--- config.mk ---
export PLATFORM = ihp-sg13g2
export DESIGN_NAME = arbiter_alu
export DESIGN_NICKNAME = d
export VERILOG_FILES = /design/src/rtl/alu_pkg.sv /design/src/rtl/rdzen_alu.sv /design/src/rtl/arbiter_alu.sv
export SDC_FILE = /design/constraint.sdc
export NUM_CORES = 1
export LEC_CHECK = 0
export ABC_AREA = 1
export CAP_MARGIN = 20
export CORE_MARGIN = 24
export CORE_UTILIZATION = 55
export DETAILED_ROUTE_END_ITERATION = 12
export DONT_BUFFER_PORTS = 1
export PLACE_DENSITY_LB_ADDON = 0.1
export SYNTH_ARGS = -nofsm -noshare
export SYNTH_HDL_FRONTEND = slang
export SYNTH_SLANG_ARGS = --single-unit
--- constraint.sdc ---
create_clock -name i_clk -period 3.4 [get_ports i_clk]
set_input_delay 0.34 -clock i_clk [delete_from_list [all_inputs] [get_ports i_clk]]
set_output_delay 0.34 -clock i_clk [all_outputs]
set_load 0.05 [all_outputs]
--- src/rtl/alu_pkg.sv ---
// Shared types and default widths for the arbitrated ALU block.
// No logic; constants and enums only.
// Imported by the ALU core and the arbiter.
package alu_pkg;

    localparam int DEF_BITS = 32;
    localparam int DEF_OP_W = 3;

    typedef enum logic [DEF_OP_W-1:0] {
        OP_ADD  = 3'd0,
        OP_SUB  = 3'd1,
        OP_AND  = 3'd2,
        OP_OR   = 3'd3,
        OP_XOR  = 3'd4,
        OP_SETB = 3'd5,
        OP_CLRB = 3'd6,
        OP_RSVD = 3'd7
    } op_e;

    typedef enum logic [1:0] {
        ST_IDLE = 2'd0,
        ST_EXEC = 2'd1,
        ST_RESP = 2'd2
    } state_e;

endpackage

--- src/rtl/rdzen_alu.sv ---
// Combinational ALU core: add/sub with signed overflow, logic ops, bit set/clear.
// Latency: zero cycles, purely combinational.
// Backpressure: none; caller registers operands and result.
module rdzen_alu
    import alu_pkg::*;
#(
    parameter int BITS = DEF_BITS,
    parameter int OP_W = DEF_OP_W
) (
    input  logic [OP_W-1:0] op,
    input  logic [BITS-1:0] arg_a,
    input  logic [BITS-1:0] arg_b,
    output logic [BITS-1:0] result,
    output logic            error
);

    localparam int IDX_W = $clog2(BITS);
    localparam int MSB   = BITS - 1;
    localparam logic [BITS-1:0] ONE     = {{(BITS-1){1'b0}}, 1'b1};
    localparam logic [BITS-1:0] MAX_IDX = BITS'(BITS - 1);

    logic [BITS-1:0] sum;
    logic [BITS-1:0] diff;
    logic [BITS-1:0] mask;
    logic            bit_ok;

    // Evaluate the selected opcode; any error forces the result to zero.
    always_comb begin
        sum    = arg_a + arg_b;
        diff   = arg_a - arg_b;
        // A negative index is also caught by the unsigned range test, the
        // explicit sign check just makes the intent obvious.
        bit_ok = ~arg_b[MSB] && (arg_b <= MAX_IDX);
        mask   = ONE << arg_b[IDX_W-1:0];
        result = '0;
        error  = 1'b0;
        case (op)
            OP_ADD: begin
                if ((arg_a[MSB] == arg_b[MSB]) && (sum[MSB] != arg_a[MSB])) error = 1'b1;
                else result = sum;
            end
            OP_SUB: begin
                if ((arg_a[MSB] != arg_b[MSB]) && (diff[MSB] != arg_a[MSB])) error = 1'b1;
                else result = diff;
            end
            OP_AND: result = arg_a & arg_b;
            OP_OR:  result = arg_a | arg_b;
            OP_XOR: result = arg_a ^ arg_b;
            OP_SETB: begin
                if (bit_ok) result = arg_a | mask;
                else error = 1'b1;
            end
            OP_CLRB: begin
                if (bit_ok) result = arg_a & ~mask;
                else error = 1'b1;
            end
            default: error = 1'b1;
        endcase
    end

endmodule

--- src/rtl/arbiter_alu.sv ---
// Round-robin arbiter and sequencer for two requesters sharing one ALU core.
// Latency: request handshake at edge N, response valid after edge N+1.
// Backpressure: response held while i_resp_ready=0; no request ready outside IDLE.
module arbiter_alu
    import alu_pkg::*;
#(
    parameter int BITS = DEF_BITS,
    parameter int OP_W = DEF_OP_W
) (
    input  logic            i_clk,
    input  logic            i_rst_n,
    input  logic            i_req0_valid,
    output logic            o_req0_ready,
    input  logic [OP_W-1:0] i_req0_op,
    input  logic [BITS-1:0] i_req0_arg_A,
    input  logic [BITS-1:0] i_req0_arg_B,
    input  logic            i_req1_valid,
    output logic            o_req1_ready,
    input  logic [OP_W-1:0] i_req1_op,
    input  logic [BITS-1:0] i_req1_arg_A,
    input  logic [BITS-1:0] i_req1_arg_B,
    output logic            o_resp_valid,
    input  logic            i_resp_ready,
    output logic            o_resp_id,
    output logic [BITS-1:0] o_result,
    output logic            o_error
);

    state_e          state;
    logic            last_id;
    logic [OP_W-1:0] op_q;
    logic [BITS-1:0] a_q;
    logic [BITS-1:0] b_q;
    logic            id_q;

    logic [BITS-1:0] alu_result;
    logic            alu_error;
    logic            accept;

    rdzen_alu #(
        .BITS (BITS),
        .OP_W (OP_W)
    ) u_alu (
        .op     (op_q),
        .arg_a  (a_q),
        .arg_b  (b_q),
        .result (alu_result),
        .error  (alu_error)
    );

    // Grant: a lone requester wins; on a tie the one not served last wins.
    always_comb begin
        o_req0_ready = (state == ST_IDLE) && i_req0_valid && (!i_req1_valid || last_id);
        o_req1_ready = (state == ST_IDLE) && i_req1_valid && (!i_req0_valid || !last_id);
        accept       = o_req0_ready || o_req1_ready;
    end

    // Sequencer: latch operands on accept, capture the core output, hold until consumed.
    always_ff @(posedge i_clk or negedge i_rst_n) begin
        if (!i_rst_n) begin
            state        <= ST_IDLE;
            last_id      <= 1'b1;
            op_q         <= '0;
            a_q          <= '0;
            b_q          <= '0;
            id_q         <= 1'b0;
            o_resp_valid <= 1'b0;
            o_resp_id    <= 1'b0;
            o_result     <= '0;
            o_error      <= 1'b0;
        end else begin
            case (state)
                ST_IDLE: begin
                    if (accept) begin
                        op_q    <= o_req1_ready ? i_req1_op    : i_req0_op;
                        a_q     <= o_req1_ready ? i_req1_arg_A : i_req0_arg_A;
                        b_q     <= o_req1_ready ? i_req1_arg_B : i_req0_arg_B;
                        id_q    <= o_req1_ready;
                        last_id <= o_req1_ready;
                        state   <= ST_EXEC;
                    end
                end
                ST_EXEC: begin
                    o_result     <= alu_result;
                    o_error      <= alu_error;
                    o_resp_id    <= id_q;
                    o_resp_valid <= 1'b1;
                    state        <= ST_RESP;
                end
                ST_RESP: begin
                    if (i_resp_ready) begin
                        o_resp_valid <= 1'b0;
                        state        <= ST_IDLE;
                    end
                end
                default: state <= ST_IDLE;
            endcase
        end
    end

endmodule
# == Word-level counts from Yosys, hierarchy flattened ==
# Cells that the tools add are included.
# word_totals
wordCells,73
inputBits,139
out_inout_bits,37
register_bits,106
# classes
bitwise,7
add_sub_neg,2
shifts,1
reduce_logical,21
n_eq_ne,14
order_cmp,1
n_mux,17
# ops
op,n
32-bit case mux with 7 select lines,1
32-bit two-way mux,6
32-bit bitwise AND,2
32-bit bitwise OR,2
32-bit adder,1
"32-bit by 5-bit <= comparator with 1-bit output, second input constant",1
32-bit inverter,1
"1-bit by 5-bit << shifter with 32-bit output, first input constant",1
32-bit subtractor,1
32-bit XOR,1
"3-bit == test, second input constant",3
1-bit logical AND,7
"3-bit by 2-bit == test with 1-bit output, second input constant",2
2-bit case mux with 3 select lines,1
2-bit AND reduction,3
1-bit two-way mux,4
2-bit two-way mux,2
"2-bit inequality test, second input constant",2
1-bit case mux with 4 select lines,1
"3-bit by 1-bit == test with 1-bit output, second input constant",1
1-bit zero test,3
3-bit zero test,1
1-bit logical OR,3
3-bit two-way mux,1
10 further kinds,12

# == Logic depth before layout (Yosys ltp) ==
# Gate-level depths: netlist of run 1.
# depth
word_depth,6
depth_mapped,55
ltp_nobuf,53

# == Cells and area by module ==
# From an unflattened synthesis of run 1, not the netlist that was laid out.
# hier_totals
hier_cells,1337
hier_area_um2,16973.6
# by_module_without_submodules
module,n_inst,area_per_inst_um2,cells_per_inst,seq_area_each_um2
arbiter_alu,1,8767.1,464,5192.8
rdzen_alu,1,8206.5,873,0.0

# == Least setup slack after synthesis of run 1 ==
# OpenSTA, ideal clock, no wires.
# synth_timing
path_kind,reg-to-reg
startpoint,register b_q[1]
endpoint,register o_result[14]
period_less_slack_ps,3363
n_path_buf,3
setup_slack_ps,37
path_stages_with_launch,55
t_arrival_ps,3245
required_ps,3282
setup_ps,118
path_cell_list,dfrbpq_1 buf_16 xnor2_1 nand2_2 nand3_1 nand3_1 nand2_2 nand2_2 nand2_1 nand2_2 nand2_1 nand2_1 nand2_1 nand2_1 nand2_1 nand2_2 nand2_2 nand2_1 [... 19 more ...] nand2_1 nand2_2 nand2_2 nand2_1 nand2_2 nand2_1 nand2_2 nand2_2 nand2_2 nand2_1 nand3_1 nand2_2 buf_8 buf_4 nand3_1 nand2_2 nand2_2 nand2_2
# synth_via
elab_chain_cells,5
elab_cells_between_ends,17
classes_between,add/sub (2); order compare (1); eq/ne (2); shift (1); mux (5); bitwise (3); reduce/logical (3)
# synth_rtl
element,line_no,source
start: declaration,arbiter_alu.sv:33,logic [BITS-1:0] b_q;
start signal: assignment,arbiter_alu.sv:77,b_q <= o_req1_ready ? i_req1_arg_B : i_req0_arg_B;
"32-bit subtractor, or another cell as far along",rdzen_alu.sv:30,diff = arg_a - arg_b;
"1-bit inequality test, or another cell as far along",rdzen_alu.sv:43,if ((arg_a[MSB] != arg_b[MSB]) && (diff[MSB] != arg_a[MSB])) error = 1'b1;
"1-bit logical AND, or another cell as far along",rdzen_alu.sv:43,
"32-bit two-way mux, on equally long branches","rdzen_alu.sv:43, rdzen_alu.sv:39, rdzen_alu.sv:54",
32-bit case mux with 7 select lines *,rdzen_alu.sv:37,case (op)
end signal: assignment,arbiter_alu.sv:84,o_result <= alu_result;
end: declaration,arbiter_alu.sv:25,"output logic [BITS-1:0] o_result,"
# Mark *: on every way between the ends. The rest lies on a longest branch, timed or not.
# A chain may end at the register's enable or synchronous reset.

# == Worst setup path in the final report of run 1 ==
# layout_timing
startpoint,register b_q[1]
endpoint,register o_result[2]
# Same word-level chain as after synthesis.

==> impl_metrics.yaml, run 1 <==
timing:
  setup_ws_ns: -0.597
  finClkSkew_ns: 0.00540
  tightest_slew_ns: 0.609
  timing.fmax_ghz: 0.250
  drv_fanout: 1
  fin_crit_sh_pct: 118
  setup_viol: 33
  post-route-min-period_ns: 4.00
  hold_viol: 0
  drv_slew: 0
  rsz0062_at_grt: "true"
  slew_headroom_pct: 75.7
die:
  die_w_um: 223
  nWellTaps: 0
  die_area_um2: 49900
  fp.dieH_um: 223
  rows: 45
  ios: 176
  core_um2: 29800
  start_util_pct: 56.7
final_layout:
  multi_input_area_um2: 10100
  area_growth_pct: 17.2
  antenna_cells: 0
  final_util_pct: 66.5
  final_cell_area_um2: 19800
  fin_cells: 1709
  regArea_um2: 5190
  n_fill_cell: 1555
  layout_common_cells: "355 x buf_1, 278 x nand2_1, 139 x inv_1, 124 x nand2_2, 110 x nor2_1"
  drive_above_1_share_pct: 14.3
  mostFrequentLayoutCell: "buf_1"
  layout.nets: 1844
placed_design:
  place_hpwl_mm: 35.0
  routabilityCongestion: 0.604
  post-place-cells: 1468
  port_buffers: 0
  dp_slack_ns: -0.0917
  dpl_cell_area_um2: 17100
routing:
  drtIter0Drc: 873
  num_vias: 10657
  wl_per_cell_um: 27.7
  drcViolationCount: 0
  finalWirelength_mm: 47.4
  first_pass_iters: 4
  wl_metal4_mm: 3.38
  vias_per_cell: 6.24
  ant_nets: 0
  wl_metal2_mm: 18.3
  metal3_length_mm: 25.6
global_route:
  grt_pass1_wl_mm: 69.9
  grt_usage_pct: 12.1
  grt_max_degree: 107
  antenna_found_initial: 0
  grt_pass1_vias: 10542
  grt_overflow_total: 0
min_path:
  min_path_cells: 1
  min_from: "i_resp_ready"
  hold_class: "in2reg"
cts:
  htree_levels: 4
  clockBufferDepth: 2
  path_clk_slew_ns: 0.03
  clkSinkCount: 106
  ctsRootBufferMaster: "buf_8"
  clk_latency_ns: 0.30
  cts_tree: "built"
  hold_buffers: 0
  cts_made_buffers: 17
setup_path:
  crit_fanout: 3
  crit_type: "reg2reg"
  startpoint_type: "register"
  end_kind: "register"
  cpMaxStageDelayCell: "dfrbpq_2"
  rr_worst_depth: 48
  max_stage_delay_ns: 0.18
  r2r-start: "b_q[1]"
  worst_ep_required_time_ns: 3.58
  critPathMostFrequentCell: "buf_1"
  critical_path.startpoint: "b_q[1]"
  worstPathArrival_ns: 4.18
synthesis:
  synth_seq_cells: 106
  netlist_instances: 1392
  yosys-top-cells-area: "dfrbpq_1 31%, nand2_1 13%, nand2_2 6.7%, nand3_1 5.8%, o21ai_1 5.7%"
  seq_area_frac_synth_pct: 30.7
  synth_top_area_share_pct: 30.7
  synthDistinctLibCells: 29
  syn_avg_cell_area_um2: 12.1
  synth_ff_type: "dfrbpq_1"
  synth_area_um2: 16900
  yosysWarnings: 1
  synth.largest_area_cell: "dfrbpq_1"
  synth_nets: 1531
status:
  violations: "fanout limit, setup timing"
  status: "finished with violations"
flow_run:
  cap_violations: 0
==> registers in the layout, summed over array words and instances (netlist names) <==
register / cells
state: 2
o_error: 1
o_resp_id: 1
op_q: 3
o_result: 32
last_id: 1
b_q: 32
o_resp_valid: 1
id_q: 1
a_q: 32
==> routing by layer <==
layer | track usage [%] | share of wire, % | vias to the layer above
Metal4 | 0.473 | 7.1 | 14
Metal3 | 23.7 | 54 | 533
Metal1 | - | - | 5260
Metal2 | 24.0 | 39 | 4850
Metal5 | 0 | 0.15 | -
==> logic make-up (layout without fill, tap and decap cells) <==
family	Yosys count	after routing	synth area share (%)
simple gates	786	786	40.2
compound gates	241	241	15.2
buf+inv	217	534	10.3
flops	106	106	30.7
xor+xnor	42	42	3.60
==> synthesized netlist by cell type, types with 30 or more instances <==
cell type and number:
nand2_1 298, inv_1 133, nor2_1 113, nand3_1 109, dfrbpq_1 106, o21ai_1 106, nand2_2 104, buf_1 49
a21oi_1 48, a221oi_1 41, nor2_2 40, xnor2_1 32, a21o_1 30, nor3_1 30
==> critical path, delay by kind of cell, from the launching register on <==
family                    cells  cell delay (ns)
AOI/OAI and AO/OA             2             0.22
xor gates and xnor gates      2             0.26
buffers and inverters        42             3.11
DFF                           1             0.18
and+or+nand+nor               2             0.11
==> final cells by class <==
cell class | instances | area share (%)
clock buffers | 17 | 3.78
multi-input cells | 1069 | 51.0
clock inverters | 6 | 0.165
flip-flops and latches | 106 | 26.2
inverters | 143 | 4.06
repair buffers | 368 | 14.8
==> worst paths after layout <==
check / to / slack (ns)
worst max-delay path: o_result[2] / -0.60
worst min-delay path: state[1] / 0.13
worst max register to register: o_result[2] / -0.60
worst min register to register: last_id / 0.34
max in group asynchronous: a_q[3] / 3.17
min in group asynchronous: a_q[8] / 0.15
==> stage by stage <==
step                      TNS [ns]  hold WS, ns
after floorplan                  0        0.272
after global placement     -0.0136        0.303
after detailed placement     -2.11        0.321
after CTS                    -1.91        0.106
after global routing        -27.33        0.112
final                       -18.37        0.132
==> timing repair <==
item / CTS / global route
setup endpoints to repair: 32 / 33
setup buffers: 171 / 69
pin swaps: 16 / 27
resized for setup: 19 / 26
Power of run 1 is left out: the tool's default activity adds up to more than one toggle a clock period on the data nets, which glitch-free logic cannot reach.
==> run 2: changes to the inputs <==
- RECOVER_POWER: not set -> 100
==> run 2 against run 1 <==
Global-route usage stayed put. Die area stayed put. Core utilization hardly changed. Design area hardly changed. Non-clock buffer count stayed put. Clock skew hardly changed. Sequential share of layout area hardly changed. Largest cell class unchanged. The flow still finishes with violations (fanout limit, setup timing). Sequential cell count stayed put. Worst setup slack hardly changed.
==> impl_metrics.yaml, run 2 (same netlist as run 1, synthesis figures left out) <==
placed_design:
  place_hpwl_mm: 35.0
  dp_slack_ns: -0.0917
  port_buffers: 0
  routabilityCongestion: 0.604
timing:
  finalSetupTns_ns: -18.36
  setup_viol: 33
  hold_viol: 0
  slew_headroom_pct: 75.7
  setup_ws_ns: -0.597
  fin_crit_sh_pct: 118
  post-route-min-period_ns: 4.00
  finClkSkew_ns: 0.00531
  drv_slew: 0
  holdWs_ns: 0.132
  timing.fmax_ghz: 0.250
  tightest_slew_ns: 0.609
  drv_fanout: 1
  rsz0062_at_grt: "true"
die:
  nWellTaps: 0
  die_w_um: 223
  die_area_um2: 49900
  fp.dieH_um: 223
  ios: 176
  rows: 45
  core_um2: 29800
  start_util_pct: 56.7
final_layout:
  layout.nets: 1844
  drive_above_1_share_pct: 14.2
  antenna_cells: 0
  layout_common_cells: "355 x buf_1, 278 x nand2_1, 140 x inv_1, 124 x nand2_2, 110 x nor2_1"
  area_growth_pct: 17.2
  n_fill_cell: 1556
  mostFrequentLayoutCell: "buf_1"
  top_regs: "a_q (32), b_q (32), o_result (32)"
min_path:
  min_from: "i_resp_ready"
  min_path_cells: 1
  hold_class: "in2reg"
  holdPathEnd: "state[1]"
routing:
  ant_nets: 0
  wl_metal2_mm: 18.3
  num_vias: 10657
  drcViolationCount: 0
  wl_metal4_mm: 3.39
  vias_per_cell: 6.24
  metal3_length_mm: 25.6
  first_pass_iters: 4
  finalWirelength_mm: 47.4
  drtIter0Drc: 873
  wl_per_cell_um: 27.7
cts:
  htree_levels: 4
  path_clk_slew_ns: 0.03
  clockBufferDepth: 2
  clk_latency_ns: 0.30
  clkSinkCount: 106
  ctsRootBufferMaster: "buf_8"
  cts_made_buffers: 17
  cts_tree: "built"
  hold_buffers: 0
setup_path:
  end_kind: "register"
  rrSetupSlack_ns: -0.60
  cpMaxStageDelayCell: "dfrbpq_2"
  rr_worst_depth: 48
  worstPathArrival_ns: 4.18
  startpoint_type: "register"
  critPathMostFrequentCell: "buf_1"
  r2r_end: "o_result[2]"
  crit_type: "reg2reg"
  crit_fanout: 3
  worst_ep_required_time_ns: 3.58
  r2r-start: "b_q[1]"
  max_stage_delay_ns: 0.18
status:
  violations: "fanout limit, setup timing"
  status: "finished with violations"
global_route:
  antenna_found_initial: 0
  grt_pass1_wl_mm: 69.9
  grt_usage_pct: 12.1
  grt_max_degree: 107
  grt_pass1_vias: 10542
  grt_overflow_total: 0
flow_run:
  cap_violations: 0
==> run 2: final cells by class <==
class / instances / area (µm²) / share of cell area (%)
Clock buffer: 17 / 749 / 3.78
Clock inverter: 6 / 32.7 / 0.165
Inverter: 143 / 802 / 4.05
Multi-Input combinational cell: 1069 / 10100 / 51.0
Sequential cell: 106 / 5190 / 26.2
Timing Repair Buffer: 368 / 2940 / 14.8
==> run 2: timing repair <==
action | CTS | global route
setup buffers | 171 | 69
gates resized for setup | 19 | 26
pin swaps | 16 | 27
gates cloned | 0 | 0
setup endpoints to repair | 32 | 33
==> run 2: worst max-delay path by stage <==
stage,from,slack (ns),to,cells past startpoint
CTS,b_q[1],-0.09,o_result[3],43
floorplan,b_q[1],0.04,o_result[14],54
finish,b_q[1],-0.60,o_result[2],48
detailed placement,b_q[1],-0.09,o_result[25],44
global placement,a_q[0],-0.008,o_result[5],52
global route,b_q[1],-0.92,o_result[2],48
==> run 2: worst max-delay path, delay by kind of cell (launching register included) <==
family | cells | cell delay [ns]
and+or+nand+nor | 2 | 0.11
DFF | 1 | 0.18
buffers and inverters | 42 | 3.11
xor gates and xnor gates | 2 | 0.26
AOI/OAI and AO/OA | 2 | 0.22
==> run 2: metal layers <==
layer | vias up | share of wire, % | GRT usage (%)
Metal1 | 5260 | - | -
Metal2 | 4850 | 39 | 24.0
Metal3 | 533 | 54 | 23.7
Metal5 | - | 0.15 | 0
Metal4 | 14 | 7.1 | 0.473
==> run 2: through the flow <==
stage,util (%),cell area [µm²],cells
after floorplan,-,16900,1392
after global placement,57.5,17100,1468
after detailed placement,57.5,17100,1468
after CTS,64.8,19300,1662
after global routing,66.5,19800,1709
final,66.5,19800,1709
Power of run 2 is left out for the same reason.
==> run 3: changes to the inputs <==
- PLACE_DENSITY: not set -> 0.74
- PLACE_DENSITY_LB_ADDON: 0.1 -> not set
- REMOVE_ABC_BUFFERS: not set -> 1
==> run 3 against run 2 <==
The flow still finishes with violations (fanout limit, setup timing). Largest cell class unchanged. Core utilization up 1.6 points. Die area unchanged. Hold slack worse by 0.0096 ns. Via count up 5.5%. Global-route usage up 1.0 points. First-iteration DRC count up 15%. Clock-buffer cell count unchanged. Sequential cell count unchanged. Critical path depth down 3. Non-clock buffer count up 44. Routed wire length up 5.0%.
==> impl_metrics.yaml, run 3 (same netlist as run 1, synthesis figures left out) <==
timing:
  fin_crit_sh_pct: 120
  finClkSkew_ns: 0.0112
  drv_slew: 0
  slew_headroom_pct: 70.5
  setup_ws_ns: -0.663
  setup_viol: 33
  post-route-min-period_ns: 4.06
  rsz0062_at_grt: "true"
  timing.fmax_ghz: 0.246
  tightest_slew_ns: 0.740
  drv_fanout: 1
  hold_viol: 0
placed_design:
  dp_slack_ns: -0.116
  dpl_cell_area_um2: 17400
  routabilityCongestion: 0.538
  port_buffers: 0
  place_hpwl_mm: 33.4
cts:
  cts_tree: "built"
  ctsRootBufferMaster: "buf_8"
  cts_made_buffers: 17
  clockBufferDepth: 2
  htree_levels: 4
  clkSinkCount: 106
  path_clk_slew_ns: 0.03
  clk_latency_ns: 0.31
final_layout:
  layout.nets: 1888
  area_growth_pct: 20.1
  antenna_cells: 0
  multi_input_area_um2: 10100
  n_fill_cell: 1473
  regArea_um2: 5200
  top_regs: "a_q (32), b_q (32), o_result (32)"
  mostFrequentLayoutCell: "buf_1"
  final_cell_area_um2: 20300
  layout_common_cells: "388 x buf_1, 271 x nand2_1, 140 x inv_1, 131 x nand2_2, 109 x nand3_1"
  drive_above_1_share_pct: 14.9
global_route:
  grt_overflow_total: 0
  grt_usage_pct: 13.1
  grt_pass1_vias: 10957
  grt_pass1_wl_mm: 76.5
  antenna_found_initial: 0
  grt_max_degree: 107
routing:
  num_vias: 11245
  drcViolationCount: 0
  finalWirelength_mm: 49.8
  vias_per_cell: 6.41
  metal3_length_mm: 20.8
  ant_nets: 0
  first_pass_iters: 5
  wl_per_cell_um: 28.4
  drtIter0Drc: 1006
  wl_metal4_mm: 5.81
  wl_metal2_mm: 23.1
status:
  violations: "fanout limit, setup timing"
  status: "finished with violations"
die:
  core_um2: 29800
  die_w_um: 223
  die_area_um2: 49900
  rows: 45
  nWellTaps: 0
  fp.dieH_um: 223
  ios: 176
  start_util_pct: 56.7
setup_path:
  max_stage_delay_ns: 0.19
  worstPathArrival_ns: 4.25
  critPathMostFrequentCell: "nand2_2"
  worst_ep_required_time_ns: 3.59
  rr_worst_depth: 45
  crit_type: "reg2reg"
  cpMaxStageDelayCell: "dfrbpq_2"
  startpoint_type: "register"
  rrSetupSlack_ns: -0.66
  cp-endpoint: "o_result[23]"
  critical_path.startpoint: "b_q[1]"
  r2r_end: "o_result[23]"
  crit_fanout: 8
  r2r-start: "b_q[1]"
  end_kind: "register"
min_path:
  min_path_cells: 1
  hold_class: "in2reg"
flow_run:
  cap_violations: 0
run 3: changes by cell type in the layout (fill, tap and decap cells not counted), moves of 2 or more:
cell and delta:
nand2b_1 +2, nand2b_2 -2, buf_1 +33, nor2_2 +2, nand2_2 +7, buf_2 +3, nor2_1 -2, nand2_1 -7
buf_8 +6
run 3: worst min path at each step:
stage | start | endpoint | slack [ns]
after floorplan | id_q | o_resp_id | 0.27
after global placement | id_q | o_resp_id | 0.29
after detailed placement | id_q | o_resp_id | 0.30
after CTS | i_resp_ready | state[1] | 0.1
after global routing | i_resp_ready | state[1] | 0.09
final | i_resp_ready | state[1] | 0.12
run 3: final cells by class:
class | instances | share of cell area [%]
clock buffers | 17 | 3.69
flip-flops and latches | 106 | 25.6
multi-input cells | 1069 | 49.8
clock inverters | 6 | 0.161
repair buffers | 412 | 16.8
inverters | 143 | 3.95
run 3: critical path, delay by kind of cell (launching register included):
kind                      cells  cell delay [ns]
DFF                           1             0.19
buffers and inverters         3             0.30
AOI/OAI and AO/OA             1             0.16
and+or+nand+nor              40             3.15
xor gates and xnor gates      1             0.10
run 3: layer usage:
layer	vias up	share of wire [%]	track usage, %
Metal5	-	0.22	0
Metal4	21	12	2.45
Metal2	5070	46	31.8
Metal3	798	42	19.6
Metal1	5356	-	-
run 3: timing repair:
action | CTS | global route
setup buffers | 254 | 35
hold buffers | 0 | 0
setup endpoints to repair | 32 | 33
resized for setup | 11 | 57
pin swaps | 12 | 27
run 3: metrics by stage:
stage               setup TNS (ns)  util [%]  cells  hold slack (ns)
global placement            -0.149      58.3   1493            0.288
detailed placement           -2.42      58.3   1493            0.295
CTS                         -0.363      67.3   1769           0.0972
global route                -27.22      68.1   1753           0.0938
floorplan                   -14.15         -   1318            0.272
finish                      -19.93      68.1   1753            0.122
Power of run 3 is left out for the same reason.
